`src/rtl/mem_arb_pkg.sv`:
```
// mem_arb_pkg: shared widths and grant/index conversion helpers for the memory arbiter path.
package mem_arb_pkg;
    localparam int N_REQ     = 10;
    localparam int ADDR_W    = 16;
    localparam int DATA_W    = 32;
    localparam int TAG_DEPTH = 4;
    localparam int IDX_W     = $clog2(N_REQ);

    // OR-reduces the indices of set bits; multi flags more than one bit set.
    function automatic logic [IDX_W-1:0] onehot2idx(input logic [N_REQ-1:0] oh, output logic multi);
        logic [IDX_W-1:0] idx;
        logic seen;
        idx = '0;
        seen = 1'b0;
        multi = 1'b0;
        for (int i = 0; i < N_REQ; i++) begin
            if (oh[i]) begin
                multi = multi | seen;
                seen = 1'b1;
                idx = idx | IDX_W'(i);
            end
        end
        return idx;
    endfunction

    function automatic logic [N_REQ-1:0] idx2onehot(input logic [IDX_W-1:0] idx);
        return {{(N_REQ-1){1'b0}}, 1'b1} << idx;
    endfunction
endpackage

```
`src/rtl/mem_grant_router_if.sv`:
```
// mem_grant_router_if: requester-side grant/command bus plus memory command/read-return bus.
interface mem_grant_router_if #(
    parameter int N  = 10,
    parameter int AW = 16,
    parameter int DW = 32
);
    logic [N-1:0]    grant;
    logic [N-1:0]    req_we;
    logic [N*AW-1:0] req_addr;
    logic [N*DW-1:0] req_wdata;
    logic            ready;
    logic [N-1:0]    ack;
    logic            mem_en;
    logic            mem_we;
    logic [AW-1:0]   mem_addr;
    logic [DW-1:0]   mem_wdata;
    logic            mem_rvalid;
    logic [DW-1:0]   mem_rdata;
    logic [N-1:0]    rsp_valid;
    logic [DW-1:0]   rsp_data;
    logic            err;

    modport slave (
        input  grant, req_we, req_addr, req_wdata, mem_rvalid, mem_rdata,
        output ready, ack, mem_en, mem_we, mem_addr, mem_wdata, rsp_valid, rsp_data, err
    );
    modport master (
        output grant, req_we, req_addr, req_wdata, mem_rvalid, mem_rdata,
        input  ready, ack, mem_en, mem_we, mem_addr, mem_wdata, rsp_valid, rsp_data, err
    );
endinterface

```
`src/rtl/mem_grant_router_tag_fifo.sv`:
```
// tag_fifo: synchronous FIFO of requester indices for reads awaiting in-order return data.
module tag_fifo #(
    parameter int W     = 4,
    parameter int DEPTH = 4
) (
    input  logic                     clk,
    input  logic                     rst,
    input  logic                     push,
    input  logic                     pop,
    input  logic [W-1:0]             din,
    output logic [W-1:0]             dout,
    output logic                     full,
    output logic                     empty,
    output logic [$clog2(DEPTH):0]   count
);
    localparam int PW = $clog2(DEPTH);
    logic [W-1:0]  mem_q [DEPTH];
    logic [W-1:0]  mem_d [DEPTH];
    logic [PW-1:0] wr_q, wr_d, rd_q, rd_d;
    logic [PW:0]   cnt_q, cnt_d;
    logic          do_push, do_pop;

    always_comb begin
        full = cnt_q[PW];
        empty = cnt_q == '0;
        count = cnt_q;
        dout = mem_q[rd_q];
        do_push = push & ~full;
        do_pop = pop & ~empty;
        mem_d = mem_q;
        if (do_push) mem_d[wr_q] = din;
        wr_d = do_push ? wr_q + 1'b1 : wr_q;
        rd_d = do_pop ? rd_q + 1'b1 : rd_q;
        cnt_d = cnt_q + {{PW{1'b0}}, do_push} - {{PW{1'b0}}, do_pop};
    end

    always_ff @(posedge clk or posedge rst) begin
        if (rst) begin
            mem_q <= '{default: '0};
            wr_q <= '0;
            rd_q <= '0;
            cnt_q <= '0;
        end else begin
            mem_q <= mem_d;
            wr_q <= wr_d;
            rd_q <= rd_d;
            cnt_q <= cnt_d;
        end
    end
endmodule

```
`src/rtl/mem_grant_router.sv`:
```
// mem_grant_router: registers the granted requester's command onto the memory port and
// routes in-order read data back to the originating requester as a one-hot response.
module mem_grant_router
    import mem_arb_pkg::*;
#(
    parameter int N     = N_REQ,
    parameter int AW    = ADDR_W,
    parameter int DW    = DATA_W,
    parameter int DEPTH = TAG_DEPTH
) (
    input logic               clk,
    input logic               rst,
    mem_grant_router_if.slave bus
);
    logic [IDX_W-1:0]      k, tag;
    logic                  multi, accept, push, pop, full, empty;
    logic [$clog2(DEPTH):0] count;
    logic                  mem_en_d, mem_en_q, mem_we_d, mem_we_q, err_d, err_q;
    logic [AW-1:0]         mem_addr_d, mem_addr_q;
    logic [DW-1:0]         mem_wdata_d, mem_wdata_q, rsp_data_d, rsp_data_q;
    logic [N-1:0]          rsp_valid_d, rsp_valid_q;

    tag_fifo #(.W(IDX_W), .DEPTH(DEPTH)) u_tag_fifo (
        .clk(clk), .rst(rst), .push(push), .pop(pop), .din(k), .dout(tag),
        .full(full), .empty(empty), .count(count)
    );

    always_comb begin
        k = onehot2idx(bus.grant, multi);
        // No bypass: a pop in the same cycle never frees a slot for a new accept.
        bus.ready = ~rst & ~full;
        bus.ack = multi ? '0 : bus.grant & {N{bus.ready}};
        accept = |bus.grant & bus.ready & ~multi;
        push = accept & ~bus.req_we[k];
        pop = bus.mem_rvalid & (count != '0);
        mem_en_d = accept;
        mem_we_d = accept ? bus.req_we[k] : mem_we_q;
        mem_addr_d = accept ? bus.req_addr[k*AW +: AW] : mem_addr_q;
        mem_wdata_d = accept ? bus.req_wdata[k*DW +: DW] : mem_wdata_q;
        rsp_valid_d = pop ? idx2onehot(tag) : '0;
        rsp_data_d = pop ? bus.mem_rdata : rsp_data_q;
        err_d = err_q | multi | (bus.mem_rvalid & empty);
        bus.mem_en = mem_en_q;
        bus.mem_we = mem_we_q;
        bus.mem_addr = mem_addr_q;
        bus.mem_wdata = mem_wdata_q;
        bus.rsp_valid = rsp_valid_q;
        bus.rsp_data = rsp_data_q;
        bus.err = err_q;
    end

    always_ff @(posedge clk or posedge rst) begin
        if (rst) begin
            mem_en_q <= 1'b0;
            mem_we_q <= 1'b0;
            mem_addr_q <= '0;
            mem_wdata_q <= '0;
            rsp_valid_q <= '0;
            rsp_data_q <= '0;
            err_q <= 1'b0;
        end else begin
            mem_en_q <= mem_en_d;
            mem_we_q <= mem_we_d;
            mem_addr_q <= mem_addr_d;
            mem_wdata_q <= mem_wdata_d;
            rsp_valid_q <= rsp_valid_d;
            rsp_data_q <= rsp_data_d;
            err_q <= err_d;
        end
    end
endmodule

```
`src/flat_wrapper.sv`:
```
// flat-port wrapper written by rule: the top's interface ports become plain ports
module mem_grant_router_flat import mem_arb_pkg::*;
#(
    parameter int N     = N_REQ,
    parameter int AW    = ADDR_W,
    parameter int DW    = DATA_W,
    parameter int DEPTH = TAG_DEPTH
)
  (clk, rst, bus_grant, bus_req_we, bus_req_addr, bus_req_wdata, bus_mem_rvalid, bus_mem_rdata, bus_ready, bus_ack, bus_mem_en, bus_mem_we, bus_mem_addr, bus_mem_wdata, bus_rsp_valid, bus_rsp_data, bus_err);
  mem_grant_router_if #(.N(N), .AW(AW), .DW(DW)) bus_i ();
  input logic clk;
  input logic rst;
  input wire logic [$bits(bus_i.grant)-1:0] bus_grant;
  input wire logic [$bits(bus_i.req_we)-1:0] bus_req_we;
  input wire logic [$bits(bus_i.req_addr)-1:0] bus_req_addr;
  input wire logic [$bits(bus_i.req_wdata)-1:0] bus_req_wdata;
  input wire logic [$bits(bus_i.mem_rvalid)-1:0] bus_mem_rvalid;
  input wire logic [$bits(bus_i.mem_rdata)-1:0] bus_mem_rdata;
  output wire logic [$bits(bus_i.ready)-1:0] bus_ready;
  output wire logic [$bits(bus_i.ack)-1:0] bus_ack;
  output wire logic [$bits(bus_i.mem_en)-1:0] bus_mem_en;
  output wire logic [$bits(bus_i.mem_we)-1:0] bus_mem_we;
  output wire logic [$bits(bus_i.mem_addr)-1:0] bus_mem_addr;
  output wire logic [$bits(bus_i.mem_wdata)-1:0] bus_mem_wdata;
  output wire logic [$bits(bus_i.rsp_valid)-1:0] bus_rsp_valid;
  output wire logic [$bits(bus_i.rsp_data)-1:0] bus_rsp_data;
  output wire logic [$bits(bus_i.err)-1:0] bus_err;
  assign bus_i.grant = bus_grant;
  assign bus_i.req_we = bus_req_we;
  assign bus_i.req_addr = bus_req_addr;
  assign bus_i.req_wdata = bus_req_wdata;
  assign bus_i.mem_rvalid = bus_mem_rvalid;
  assign bus_i.mem_rdata = bus_mem_rdata;
  assign bus_ready = bus_i.ready;
  assign bus_ack = bus_i.ack;
  assign bus_mem_en = bus_i.mem_en;
  assign bus_mem_we = bus_i.mem_we;
  assign bus_mem_addr = bus_i.mem_addr;
  assign bus_mem_wdata = bus_i.mem_wdata;
  assign bus_rsp_valid = bus_i.rsp_valid;
  assign bus_rsp_data = bus_i.rsp_data;
  assign bus_err = bus_i.err;
  mem_grant_router #(.N(N), .AW(AW), .DW(DW), .DEPTH(DEPTH)) u_core (.clk(clk), .rst(rst), .bus(bus_i));
endmodule
```
`config.mk`:
```
export PLATFORM = ihp-sg13g2
export DESIGN_NAME = mem_grant_router_flat
export DESIGN_NICKNAME = d
export VERILOG_FILES = /design/src/rtl/mem_arb_pkg.sv /design/src/rtl/mem_grant_router_if.sv /design/src/rtl/mem_grant_router_tag_fifo.sv /design/src/rtl/mem_grant_router.sv /design/src/flat_wrapper.sv
export SDC_FILE = /design/constraint.sdc
export NUM_CORES = 1
export LEC_CHECK = 0
export BUFFER_PORTS_ARGS = -buffer_cell sg13g2_buf_2
export CORE_MARGIN = 35
export CORE_UTILIZATION = 25
export DETAILED_ROUTE_END_ITERATION = 6
export GPL_TIMING_DRIVEN = 0
export SLEW_MARGIN = 30
export SYNTH_ARGS = -nofsm -noshare
export SYNTH_HDL_FRONTEND = slang
export SYNTH_SLANG_ARGS = --single-unit
```
`constraint.sdc`:
```
create_clock -name clk -period 2.9 [get_ports clk]
set_clock_uncertainty 0.2 [all_clocks]
set_input_delay 0.435 -clock clk [delete_from_list [all_inputs] [get_ports clk]]
set_output_delay 0.435 -clock clk [all_outputs]
set_load 0.005 [all_outputs]
```
Word-level counts from Yosys, hierarchy flattened
Index checks and enable logic that the tools add are counted.
{ "classes": {"shift": 3, "addsub": 4, "muxes": 37, "bitwise": 26, "n_reduce_logical": 4, "order_cmp": 4} }
{ "ops": {"columns": ["cell", "count"], "rows": [
  ["$shiftx A320 B10 Y32", 1],
  ["$shiftx A160 B9 Y16", 1],
  ["$mux W1", 20],
  ["$mux W10", 2],
  ["$mux W4", 5],
  ["$bwmux W16", 1],
  ["$mux W3", 4],
  ["$and A10 B10 Y10", 1],
  ["$or A1 B1 Y1", 10],
  ["$reduce_or A10 Y1", 1],
  ["$shl A1 B4 Y10 const A", 1],
  ["$and A1 B1 Y1", 8],
  ["$bmux W4 S2", 1],
  ["$demux W4 S2", 1],
  ["$ge A3 B3 Y1 const B", 2],
  ["$not A2 Y3", 2],
  ["$lt A4 B5 Y1 const B", 1],
  ["$not A1 Y1", 5],
  ["$add A2 B1 Y2 const B", 2],
  ["$bmux W1 S4", 1],
  ["$mux W2", 2],
  ["$add A3 B1 Y3", 1],
  ["$logic_not A3 Y1", 1],
  ["$lt A3 B1 Y1 const B", 1],
  ["3 further kinds", 3]
]} }
{ "totals": {"register_bits": 116, "wordCells": 92} }

Logic depth before layout (Yosys ltp)
Gate-level depths: netlist (run 1).
{ "depth": {"word_depth": 24, "ltp_mapped": 11} }

Modules after synthesis
Synthesis (run 1) repeated with hierarchy kept, for this count alone.
{ "unflattened": {"hier_cells": 751, "hier_area_um2": 15650.9} }
{ "by_module_without_submodules": {"columns": ["mod", "area_each_um2", "n_inst", "cells_per_inst", "seq_area_each_um2"], "rows": [
  ["mem_grant_router", 13682.4, 1, 671, 4556.0],
  ["tag_fifo", 1968.5, 1, 80, 1126.7]
]} }

Least setup slack after synthesis (run 1)
No wires, ideal clock.
{ "synth_path": {"path_type": "input-to-output", "startpoint": "in bus_grant[7]", "endpoint": "out bus_ack[0]", "path_slack_ns": 0.778, "arrival_time_ns": 1.487, "path_stages": 10, "path_buffers": 3, "path_cell_list": "buf_2 > nor4_1 > buf_2 > nand2_1 > a21o_1 > o21ai_1 > and2_1 > and2_1 > buf_1 > and2_1"} }
{ "synth_via": {"elab_chain_len": 6, "elab_cells_between_ends": 8, "cone_classes": "mux (6); bitwise (2)"} }
{ "synth_rtl": {"columns": ["item", "line_no", "source"], "rows": [
  ["start, declared", "flat_wrapper.sv:13", "input wire logic [$bits(bus_i.grant)-1:0] bus_grant;"],
  ["$mux W1", "mem_arb_pkg.sv:17", "if (oh[i]) begin"],
  ["$or A1 B1 Y1", "mem_arb_pkg.sv:18", "multi = multi | seen;"],
  ["$mux W1", "mem_arb_pkg.sv:17", null],
  ["$or A1 B1 Y1", "mem_arb_pkg.sv:18", null],
  ["$mux W1 (*)", "mem_arb_pkg.sv:17", null],
  ["$mux W10 (*)", "mem_grant_router.sv:32", "bus.ack = multi ? '0 : bus.grant & {N{bus.ready}};"],
  ["end, declared", "flat_wrapper.sv:20", "output wire logic [$bits(bus_i.ack)-1:0] bus_ack;"]
]} }
Every way passes the cells marked *; elsewhere a longest branch is shown, timed or not.

Final worst setup path (run 1)
{ "layout_path": {"startpoint": "in bus_grant[3]", "endpoint": "reg u_core.mem_addr_q[15] (netlist: u_core.bus.mem_addr[15])"} }
{ "layout_via": {"elab_chain_len": 15, "elab_cells_between_ends": 31, "cone_classes": "shift (1); mux (20); bitwise (9); reduce/logical (1)"} }
{ "layout_rtl": {"columns": ["item", "line_no", "source"], "rows": [
  ["branches (longest 15 deep; another with $shiftx A160 B9 Y16)", null, null],
  ["end signal, assigned", "mem_grant_router.sv:64", "mem_addr_q <= mem_addr_d;"],
  ["end, declared", "mem_grant_router.sv:19", "logic [AW-1:0] mem_addr_d, mem_addr_q;"]
]} }
Several ways; the timed one is not identified.
A chain may end at the register's enable or synchronous reset.

==> impl_metrics.py, run 1 <==
metrics = {
    "outcome": {
        "violations": "max-fanout violations",
        "outcome": "complete, but fails checks",
    },
    "flow_run": {
        "max-cap-violations": 0,
    },
    "yosys": {
        "synthTopCellsByArea": "dfrbpq_1, mux4_1, mux2_1",
        "synth.avg_cell_area_um2": 22.0,
        "syn_nets": 1222,
        "synth.distinct_cells": 30,
        "yosysTopAreaCellShare": 0.375,
        "synth_top_area_cell": "dfrbpq_1",
        "synth-seq-cells": 116,
        "netlist_instances": 687,
        "ys_seq_area_frac": 0.375,
        "ys_warn_count": 1,
        "syn_area_um2": 15100,
    },
    "die": {
        "core_um2": 59500,
        "n_tap_cell": 0,
        "core.rowCount": 64,
        "dieHeight_um": 316,
        "initial_utilization": 0.255,
        "dieArea_um2": 99900,
        "ios": 639,
        "die_x_um": 316,
    },
    "worst_setup_path": {
        "path_class": "input pin to flop",
        "start_kind": "input pin",
        "crit_cells": 11,
        "crit_required_ns": 2.94,
        "crit-reg2reg-launch": "u_core.u_tag_fifo.count[2]",
        "startpoint": "bus_grant[3]",
        "cp.arrival_ns": 2.89,
        "reg2regPathDepth": 10,
        "path_cells": "buf_4 > or2_1 > nor4_1 > buf_2 > buf_1 > buf_2 > buf_1 > mux4_1 > mux2_1 > a22oi_1 > o21ai_1",
        "r2r_setup_slack_ns": 0.91,
        "cp_slowest_cell": "nor4_1",
        "crit_fanout": 8,
        "regToRegEndpoint": "u_core.bus.mem_wdata[10]",
        "cp-end-kind": "flop",
        "worst-path-buf-inv": 5,
        "cpLargestDelayFamily": "buffers and inverters",
        "crit_path_max_incr_delay_ns": 0.45,
    },
    "clock_network": {
        "clock_path_buffers": 3,
        "holdBufCountCts": 0,
        "cts_tree": "done",
        "cts_setup_buffers": 0,
        "numCtsBuffers": 49,
        "path_clk_slew_ns": 0.03,
        "cts-root-buf": "buf_8",
        "htree_levels": 5,
        "insertion_delay_ns": 0.37,
        "clock-sinks": 116,
    },
    "drt": {
        "drt-pass1-iter-count": 5,
        "wl_metal4_um": 2740,
        "drtIter0Drc": 643,
        "wl_metal3_um": 39200,
        "post-route-drc-count": 0,
        "vias": 9420,
        "avgViaCountPerCell": 6.47,
        "drtAntennaViolNets": 0,
        "routedWlPerCell_um": 58.8,
        "wl_metal2_um": 43300,
        "routed_wl_um": 85600,
    },
    "power": {
        "swShare": 0.231,
        "seqPwrFrac": 0.435,
        "p_comb_frac": 0.230,
        "p_int_mw": 5.47,
        "power_leakage_nw": 2450,
        "switching_power_mw": 1.64,
        "power.share.clock": 0.335,
        "max-vdd-ir-drop_uv": 4990,
        "power_density_nw_per_um2": 309,
    },
    "placement": {
        "dp_hpwl_um": 76000,
        "io_buffers": 632,
        "dpl_cell_area_um2": 21400,
        "gp_congestion": 0.643,
        "dp.cells": 1394,
    },
    "sta": {
        "period_minus_slack_ns": 2.86,
        "rsz0062_at_grt": "no",
        "setup_viol": 0,
        "tightest_slew_ns": 0.570,
        "period_share": 0.985,
        "final_max_slew_viol_count": 0,
        "drv_fanout": 1,
        "whs_ns": 0.0538,
        "hold_viol_final": 0,
        "fmax_ghz": 0.350,
        "relSlewSlack": 0.773,
    },
    "hold_path": {
        "min_path_type": "input pin to flop",
        "hold_depth": 2,
        "hold_end": "u_core.bus.rsp_data[3]",
        "hp-start": "bus_mem_rdata[3]",
    },
    "final_layout": {
        "post-route-util": 0.387,
        "nets": 1981,
        "area_growth_pct": 51.9,
        "layout-drive-gt1-share": 0.492,
        "final_cells": 1457,
        "finalInstanceArea_um2": 23000,
    },
    "grt": {
        "grt_max_degree": 17,
        "overflow": 0,
        "antenna_found_initial": 2,
        "first_global_vias": 10200,
        "track_usage": 0.108,
        "grt_pass1_wl_um": 108000,
    },
}
sequential cells by signal, indices dropped and copies added, names as in the netlist:
name	cells
u_core.bus.err	1
u_core.bus.mem_addr	16
u_core.bus.mem_en	1
u_core.bus.mem_wdata	32
u_core.bus.mem_we	1
u_core.bus.rsp_data	32
u_core.bus.rsp_valid	10
u_core.u_tag_fifo.count	3
u_core.u_tag_fifo.mem_q	16
u_core.u_tag_fifo.rd_q	2
u_core.u_tag_fifo.wr_q	2
layer usage:
layer   up-vias  global-route usage  part of all wire
Metal1     4396                   -                 -
Metal2     4696               0.253              0.51
Metal3      312               0.179              0.46
Metal4       16             0.00337             0.032
Metal5        -             0.00196            0.0045
how the worst max path moves through the flow:
| stage | slack, ns | endpoint |
|---|---|---|
| after floorplan | 0.07 | u_core.bus.err |
| after global placement | -0.93 | u_core.bus.mem_wdata[11] |
| after detailed placement | -0.33 | u_core.bus.mem_addr[15] |
| after CTS | 0.06 | u_core.bus.mem_addr[15] |
| after global routing | 0.04 | u_core.bus.mem_addr[15] |
| final | 0.04 | u_core.bus.mem_addr[15] |
cell usage after synthesis (all sizes together):
library cell and n:
a21o 2, a21oi 7, a22oi 50, and2 14, and3 1, and4 1, buf 76, dfrbpq 116
inv 5, mux2 146, mux4 102, nand2 55, nand2b 6, nand3 5, nand3b 1, nand4 3
nor2 15, nor2b 5, nor3 5, nor4 3, o21ai 54, or2 8, or3 1, or4 1
xnor2 4, xor2 1
final cells by class:
class | count | area (um2)
antenna | 1 | 5.44
sequential | 116 | 5680
clock buffer | 49 | 1500
timing repair buffer | 708 | 6290
inverter | 5 | 27.2
multi-input combinational | 490 | 8790
fill | 3728 | 36400
buffer | 76 | 642
clock inverter | 12 | 65.3
layout by cell type (no fill, tap or decap), types with 3 or more instances in the layout:
cell type	instances
buf_2	655
mux2_1	146
buf_1	122
dfrbpq_1	116
mux4_1	102
nand2_1	55
o21ai_1	54
a22oi_1	50
buf_8	33
inv_1	17
buf_16	16
nor2_1	15
and2_1	14
or2_1	8
buf_4	7
a21oi_1	7
nand2b_1	6
nand3_1	5
nor2b_1	5
xnor2_1	4
nand4_1	3
nor3_2	3
through the flow:
stage               worst slack [ns]  total power, mW  TNS, ns
floorplan                     0.0684             3.86        0
detailed placement            -0.327             4.75    -3.44
global route                  0.0425             7.38        0
finish                        0.0429             7.11        0
global placement              -0.931             4.70  -100.20
CTS                           0.0629             7.15        0
power groups by stage:
stage          clock network (mW)  registers [mW]  logic, mW
4_1_cts                      2.40            3.10       1.65
2_1_floorplan                   0            3.08      0.775
3_5_place_dp                    0            3.11       1.64
6_report                     2.38            3.10       1.63
3_3_place_gp                    0            3.12       1.58
5_1_grt                      2.49            3.13       1.76
cells by family after synthesis:
group                  count (synthesis)  share of synthesized area
AND/OR/NAND/NOR                      124                     0.0702
flip-flops                           116                      0.375
multiplexers                         248                      0.432
buffers and inverters                 81                     0.0442
XOR/XNOR                               5                    0.00479
AO/OA/AOI/OAI                        113                     0.0740
timing repair:
item	CTS	global route
endpoints found under the hold margin	0	0
resized for setup	0	1
endpoints found under the setup margin	0	4
Power figures use the tool's default switching activity.
==> run 2: changes to the inputs <==
==> constraint.sdc (replaced) <==
create_clock -name clk -period 2.9 [get_ports clk]
set_clock_uncertainty 0.2 [all_clocks]
set_input_delay 0.58 -clock clk [delete_from_list [all_inputs] [get_ports clk]]
set_output_delay 0.58 -clock clk [all_outputs]
set_load 0.005 [all_outputs]
==> run 2 against run 1 <==
The run still ends with max-fanout violations unresolved. Clock power about the same. Worst hold slack improved by 0.026 ns. Combinational power about the same. Core utilization about the same. Critical path type is now input pin to output pin. Largest cell class unchanged. Maximum frequency increased by 3.1%. Via count decreased by 0.73%. Total power decreased by 0.49%. Global-route usage about the same. Final cell count about the same. Highest routed layer unchanged. Clock-buffer cell count unchanged. Critical path depth increased by 1.
==> impl_metrics.py, run 2 (synthesis results as in run 1) <==
metrics = {
    "final_layout": {
        "finalInstanceArea_um2": 23000,
        "seq_area_um2": 5680,
        "nets": 1981,
        "layout-drive-gt1-share": 0.493,
        "area_growth_pct": 52.0,
        "fill_cells": 3721,
        "post-route-util": 0.387,
        "n_antenna_cell": 0,
        "final_common_cell": "buf_2",
        "final_cell_mix": "buf_2, mux2_1, buf_1, dfrbpq_1, mux4_1",
        "multi_input_area_um2": 8810,
    },
    "drt": {
        "wl_metal3_um": 40200,
        "wl_metal2_um": 43000,
        "drtAntennaViolNets": 0,
        "vias": 9351,
        "routed_wl_um": 85800,
        "wl_metal4_um": 2530,
        "avgViaCountPerCell": 6.42,
        "post-route-drc-count": 0,
        "drtIter0Drc": 636,
        "drt-pass1-iter-count": 5,
        "routedWlPerCell_um": 59.0,
    },
    "clock_network": {
        "insertion_delay_ns": 0.37,
        "holdBufCountCts": 0,
        "clock_path_buffers": 3,
        "clock-sinks": 116,
        "cts_tree": "done",
        "cts_setup_buffers": 0,
        "htree_levels": 5,
        "cts-root-buf": "buf_8",
        "numCtsBuffers": 49,
        "path_clk_slew_ns": 0.02,
    },
    "sta": {
        "period_minus_slack_ns": 2.77,
        "fmax_ghz": 0.361,
        "rsz0062_at_grt": "no",
        "setup_viol": 0,
        "drv_fanout": 1,
        "period_share": 0.956,
        "hold_viol_final": 0,
        "final_max_slew_viol_count": 0,
        "relSlewSlack": 0.792,
        "tightest_slew_ns": 0.521,
    },
    "placement": {
        "io_buffers": 632,
        "gp_congestion": 0.645,
        "dpl_cell_area_um2": 21400,
        "dp_hpwl_um": 76600,
    },
    "worst_setup_path": {
        "path_cells": "buf_2 > nor4_1 > buf_2 > nand2_1 > a21o_1 > o21ai_1 > and2_1 > and2_1 > buf_1 > buf_1 > and2_1 > buf_2",
        "cp_slowest_cell": "buf_2",
        "crit_path_max_incr_delay_ns": 0.19,
        "start_kind": "input pin",
        "crit_fanout": 8,
        "cp-end-kind": "output pin",
        "startpoint": "bus_grant[7]",
        "path_class": "input pin to output pin",
        "crit-reg2reg-launch": "u_core.u_tag_fifo.count[2]",
        "crit_required_ns": 2.12,
        "cp.arrival_ns": 1.99,
    },
    "power": {
        "swShare": 0.227,
        "max-vdd-ir-drop_uv": 3900,
        "p_int_mw": 5.47,
        "switching_power_mw": 1.61,
        "power_density_nw_per_um2": 308,
        "power.share.clock": 0.332,
        "p_comb_frac": 0.232,
        "seqPwrFrac": 0.436,
        "power_leakage_nw": 2450,
    },
    "flow_run": {
        "max-cap-violations": 0,
    },
    "outcome": {
        "violations": "max-fanout violations",
        "outcome": "complete, but fails checks",
    },
    "grt": {
        "antenna_found_initial": 1,
        "grt_max_degree": 17,
        "overflow": 0,
        "grt_pass1_wl_um": 108000,
        "track_usage": 0.108,
        "first_global_vias": 9924,
    },
    "die": {
        "initial_utilization": 0.255,
        "dieArea_um2": 99900,
        "core_um2": 59500,
        "core.rowCount": 64,
        "ios": 639,
        "dieHeight_um": 316,
        "n_tap_cell": 0,
        "die_x_um": 316,
    },
    "hold_path": {
        "min_path_type": "flop to flop",
        "hp-start": "u_core.bus.mem_wdata[8]",
    },
}
## run 2: final timing paths
path                                             to  slack [ns]  cells past startpoint
min in group asynchronous  u_core.bus.mem_wdata[10]        0.41                      3
hold / removal              u_core.bus.mem_wdata[8]        0.08                      2
setup / recovery                         bus_ack[1]        0.13                     12
hold reg to reg             u_core.bus.mem_wdata[8]        0.08                      2
max in group asynchronous  u_core.bus.mem_wdata[15]        1.45                      5
setup reg to reg           u_core.bus.mem_wdata[28]        0.85                     10
## run 2: area by class of cell
class | instances | area share
plain buffers | 76 | 0.0279
clock buffers | 49 | 0.0654
clock inverters | 12 | 0.00284
inverters | 5 | 0.00126
multi-input cells | 490 | 0.383
flip-flops and latches | 116 | 0.247
repair buffers | 708 | 0.273
## run 2: power by group through the flow
stage	logic [mW]	clock network (mW)	registers [mW]
4_1_cts	1.65	2.37	3.09
3_5_place_dp	1.65	0	3.10
3_3_place_gp	1.59	0	3.10
6_report	1.64	2.35	3.09
2_1_floorplan	0.775	0	3.07
5_1_grt	1.76	2.46	3.13
## run 2: what timing repair did
item / CTS / global route
gates cloned: 0 / 0
setup endpoints to repair: 1 / 4
resized for setup: 1 / 1
## run 2: per-layer routing
metal | up-vias | track usage | share of wire
Metal3 | 258 | 0.183 | 0.47
Metal2 | 4683 | 0.254 | 0.50
Metal4 | 13 | 0.000213 | 0.029
Metal1 | 4397 | - | -
Metal5 | - | 0 | 0.0010
## run 2: metrics by stage
step / hold WS [ns] / total power [mW] / worst slack [ns] / TNS [ns] / cells
3_3_place_gp: 0.0724 / 4.69 / 0.0649 / 0 / 1319
2_1_floorplan: 0.0702 / 3.85 / 0.488 / 0 / 687
5_1_grt: 0.0960 / 7.35 / 0.000272 / 0 / 1456
4_1_cts: 0.0829 / 7.12 / 0.0583 / 0 / 1455
6_report: 0.0794 / 7.08 / 0.129 / 0 / 1456
3_5_place_dp: 0.0753 / 4.75 / -0.422 / -6.09 / 1394
## run 2: worst max-delay path: cells and delay by family
| family | cells | cell delay [ns] |
|---|---|---|
| AND/OR/NAND/NOR | 5 | 0.61 |
| buffers and inverters | 5 | 0.61 |
| AO/OA/AOI/OAI | 2 | 0.18 |
==> run 3: changes to the inputs <==
CTS_BUF_LIST = sg13g2_buf_16   (was unset)
CTS_CLUSTER_SIZE = 4   (was unset)
clock period = 2.7 ns   (was 2.9 ns; I/O delays follow)
==> run 3 against run 2 <==
The flow still finishes with violations (max-fanout violations). Register-to-register slack worse by 0.20 ns. Worst hold slack worse by 0.0010 ns. Routed wire length increased by 0.51%. Sequential power increased by 7.4%. Sequential cell count did not move. Cell area is 3.4% higher. Non-clock buffer count is 6 higher. Via count about the same. Die area stayed put. Critical path type is now input pin to flop.
==> impl_metrics.py, run 3 (synthesis results as in run 1) <==
metrics = {
    "grt": {
        "grt_max_degree": 17,
        "overflow": 0,
        "first_global_vias": 9946,
        "antenna_found_initial": 1,
        "metal2_usage": 0.255,
        "grt_most_used_layer": "Metal2",
        "track_usage": 0.108,
        "grt_pass1_wl_um": 108000,
        "grtUsagemetal4": 0.000213,
        "grt_use_metal3": 0.183,
    },
    "power": {
        "max-vdd-ir-drop_uv": 5710,
        "p_total_mw": 8.64,
        "power_density_nw_per_um2": 363,
        "power_leakage_nw": 2430,
    },
    "sta": {
        "setup_ws_ns": 0.0637,
        "fmax_ghz": 0.379,
        "setup_viol": 0,
        "final_max_slew_viol_count": 0,
        "period_share": 0.976,
        "period_minus_slack_ns": 2.64,
        "hold_viol_final": 0,
        "tightest_slew_ns": 0.511,
        "final.setup.tns_ns": 0,
        "relSlewSlack": 0.796,
        "drv_fanout": 1,
    },
    "drt": {
        "avgViaCountPerCell": 6.40,
        "drtIter0Drc": 659,
        "vias": 9359,
        "post-route-drc-count": 0,
        "routed_wl_um": 86300,
        "drt-pass1-iter-count": 5,
        "drtAntennaViolNets": 0,
        "routedWlPerCell_um": 59.0,
    },
    "clock_network": {
        "path_clk_slew_ns": 0.02,
        "holdBufCountCts": 0,
        "clock-sinks": 116,
        "htree_levels": 5,
        "numCtsBuffers": 49,
        "insertion_delay_ns": 0.28,
        "clock_path_buffers": 3,
        "cts_tree": "done",
        "cts-root-buf": "buf_16",
    },
    "final_layout": {
        "post-route-util": 0.400,
        "fill_cells": 3667,
        "final_cell_mix": "buf_2, mux2_1, buf_1, dfrbpq_1, mux4_1",
        "nets": 1987,
        "n_antenna_cell": 0,
        "layout-drive-gt1-share": 0.495,
        "area_growth_pct": 57.1,
        "final_common_cell": "buf_2",
    },
    "hold_path": {
        "min_path_type": "flop to flop",
    },
    "worst_setup_path": {
        "crit_required_ns": 2.67,
        "path_class": "input pin to flop",
        "start_kind": "input pin",
        "crit_fanout": 8,
        "cp-end-kind": "flop",
        "cp.arrival_ns": 2.61,
    },
    "outcome": {
        "violations": "max-fanout violations",
        "outcome": "complete, but fails checks",
    },
    "die": {
        "die_x_um": 316,
        "ios": 639,
        "core_um2": 59500,
        "dieArea_um2": 99900,
        "n_tap_cell": 0,
        "dieHeight_um": 316,
        "core.rowCount": 64,
        "initial_utilization": 0.255,
    },
    "placement": {
        "dp_hpwl_um": 76600,
        "pre_cts_ws_ns": -0.582,
        "io_buffers": 632,
        "gp_congestion": 0.645,
    },
    "flow_run": {
        "max-cap-violations": 0,
    },
}
[run 3: area by class of cell]
type,count,area [um2],area share
Clock buffer,49,2220,0.0934
Clock inverter,12,65.3,0.00275
Buffer,76,648,0.0272
Timing Repair Buffer,714,6340,0.266
Multi-Input combinational cell,490,8810,0.370
Inverter,5,29.0,0.00122
Sequential cell,116,5680,0.239
[run 3: final timing paths]
path / startpoint / end / slack (ns) / cells after the start
worst max register to register: u_core.u_tag_fifo.count[2] / u_core.bus.mem_wdata[28] / 0.65 / 10
min in group asynchronous: rst / u_core.bus.mem_wdata[10] / 0.45 / 3
worst min-delay path: u_core.bus.mem_wdata[8] / u_core.bus.mem_wdata[8] / 0.08 / 2
worst max-delay path: bus_grant[7] / u_core.bus.mem_addr[5] / 0.06 / 11
max in group asynchronous: rst / u_core.bus.mem_wdata[15] / 1.21 / 5
worst min register to register: u_core.bus.mem_wdata[8] / u_core.bus.mem_wdata[8] / 0.08 / 2
[run 3: what timing repair did]
action / CTS / global route
pin swaps: 0 / 3
gates resized for setup: 5 / 4
setup buffers: 0 / 6
endpoints found under the hold margin: 0 / 0
setup endpoints to repair: 16 / 14
[run 3: metal layers]
layer / share of wire / vias up / routed length, um
Metal2: 0.51 / 4693 / 43600
Metal5: 0.0014 / - / 119
Metal1: - / 4413 / -
Metal3: 0.47 / 237 / 40300
Metal4: 0.026 / 16 / 2230
[run 3: critical path, cell delays in order]
cell	delay, ns
buf_2	0.09
nor4_1	0.18
buf_4	0.16
buf_4	0.12
buf_2	0.25
buf_4	0.20
buf_1	0.37
mux4_1	0.34
mux2_1	0.15
a22oi_1	0.12
o21ai_1	0.07
[run 3: stage by stage]
stage	hold WS [ns]	instance area (um2)	instances
2_1_floorplan	0.0702	15100	687
3_3_place_gp	0.0724	20900	1319
3_5_place_dp	0.0753	21400	1394
4_1_cts	0.0814	23700	1455
5_1_grt	0.0948	23800	1462
6_report	0.0784	23800	1462
[run 3: power by group]
part | internal, mW | total (mW) | switching [mW]
Combinational | 0.984 | 1.77 | 0.789
Sequential | 3.13 | 3.32 | 0.194
Clock | 2.64 | 3.55 | 0.909
Total | 6.75 | 8.64 | 1.89
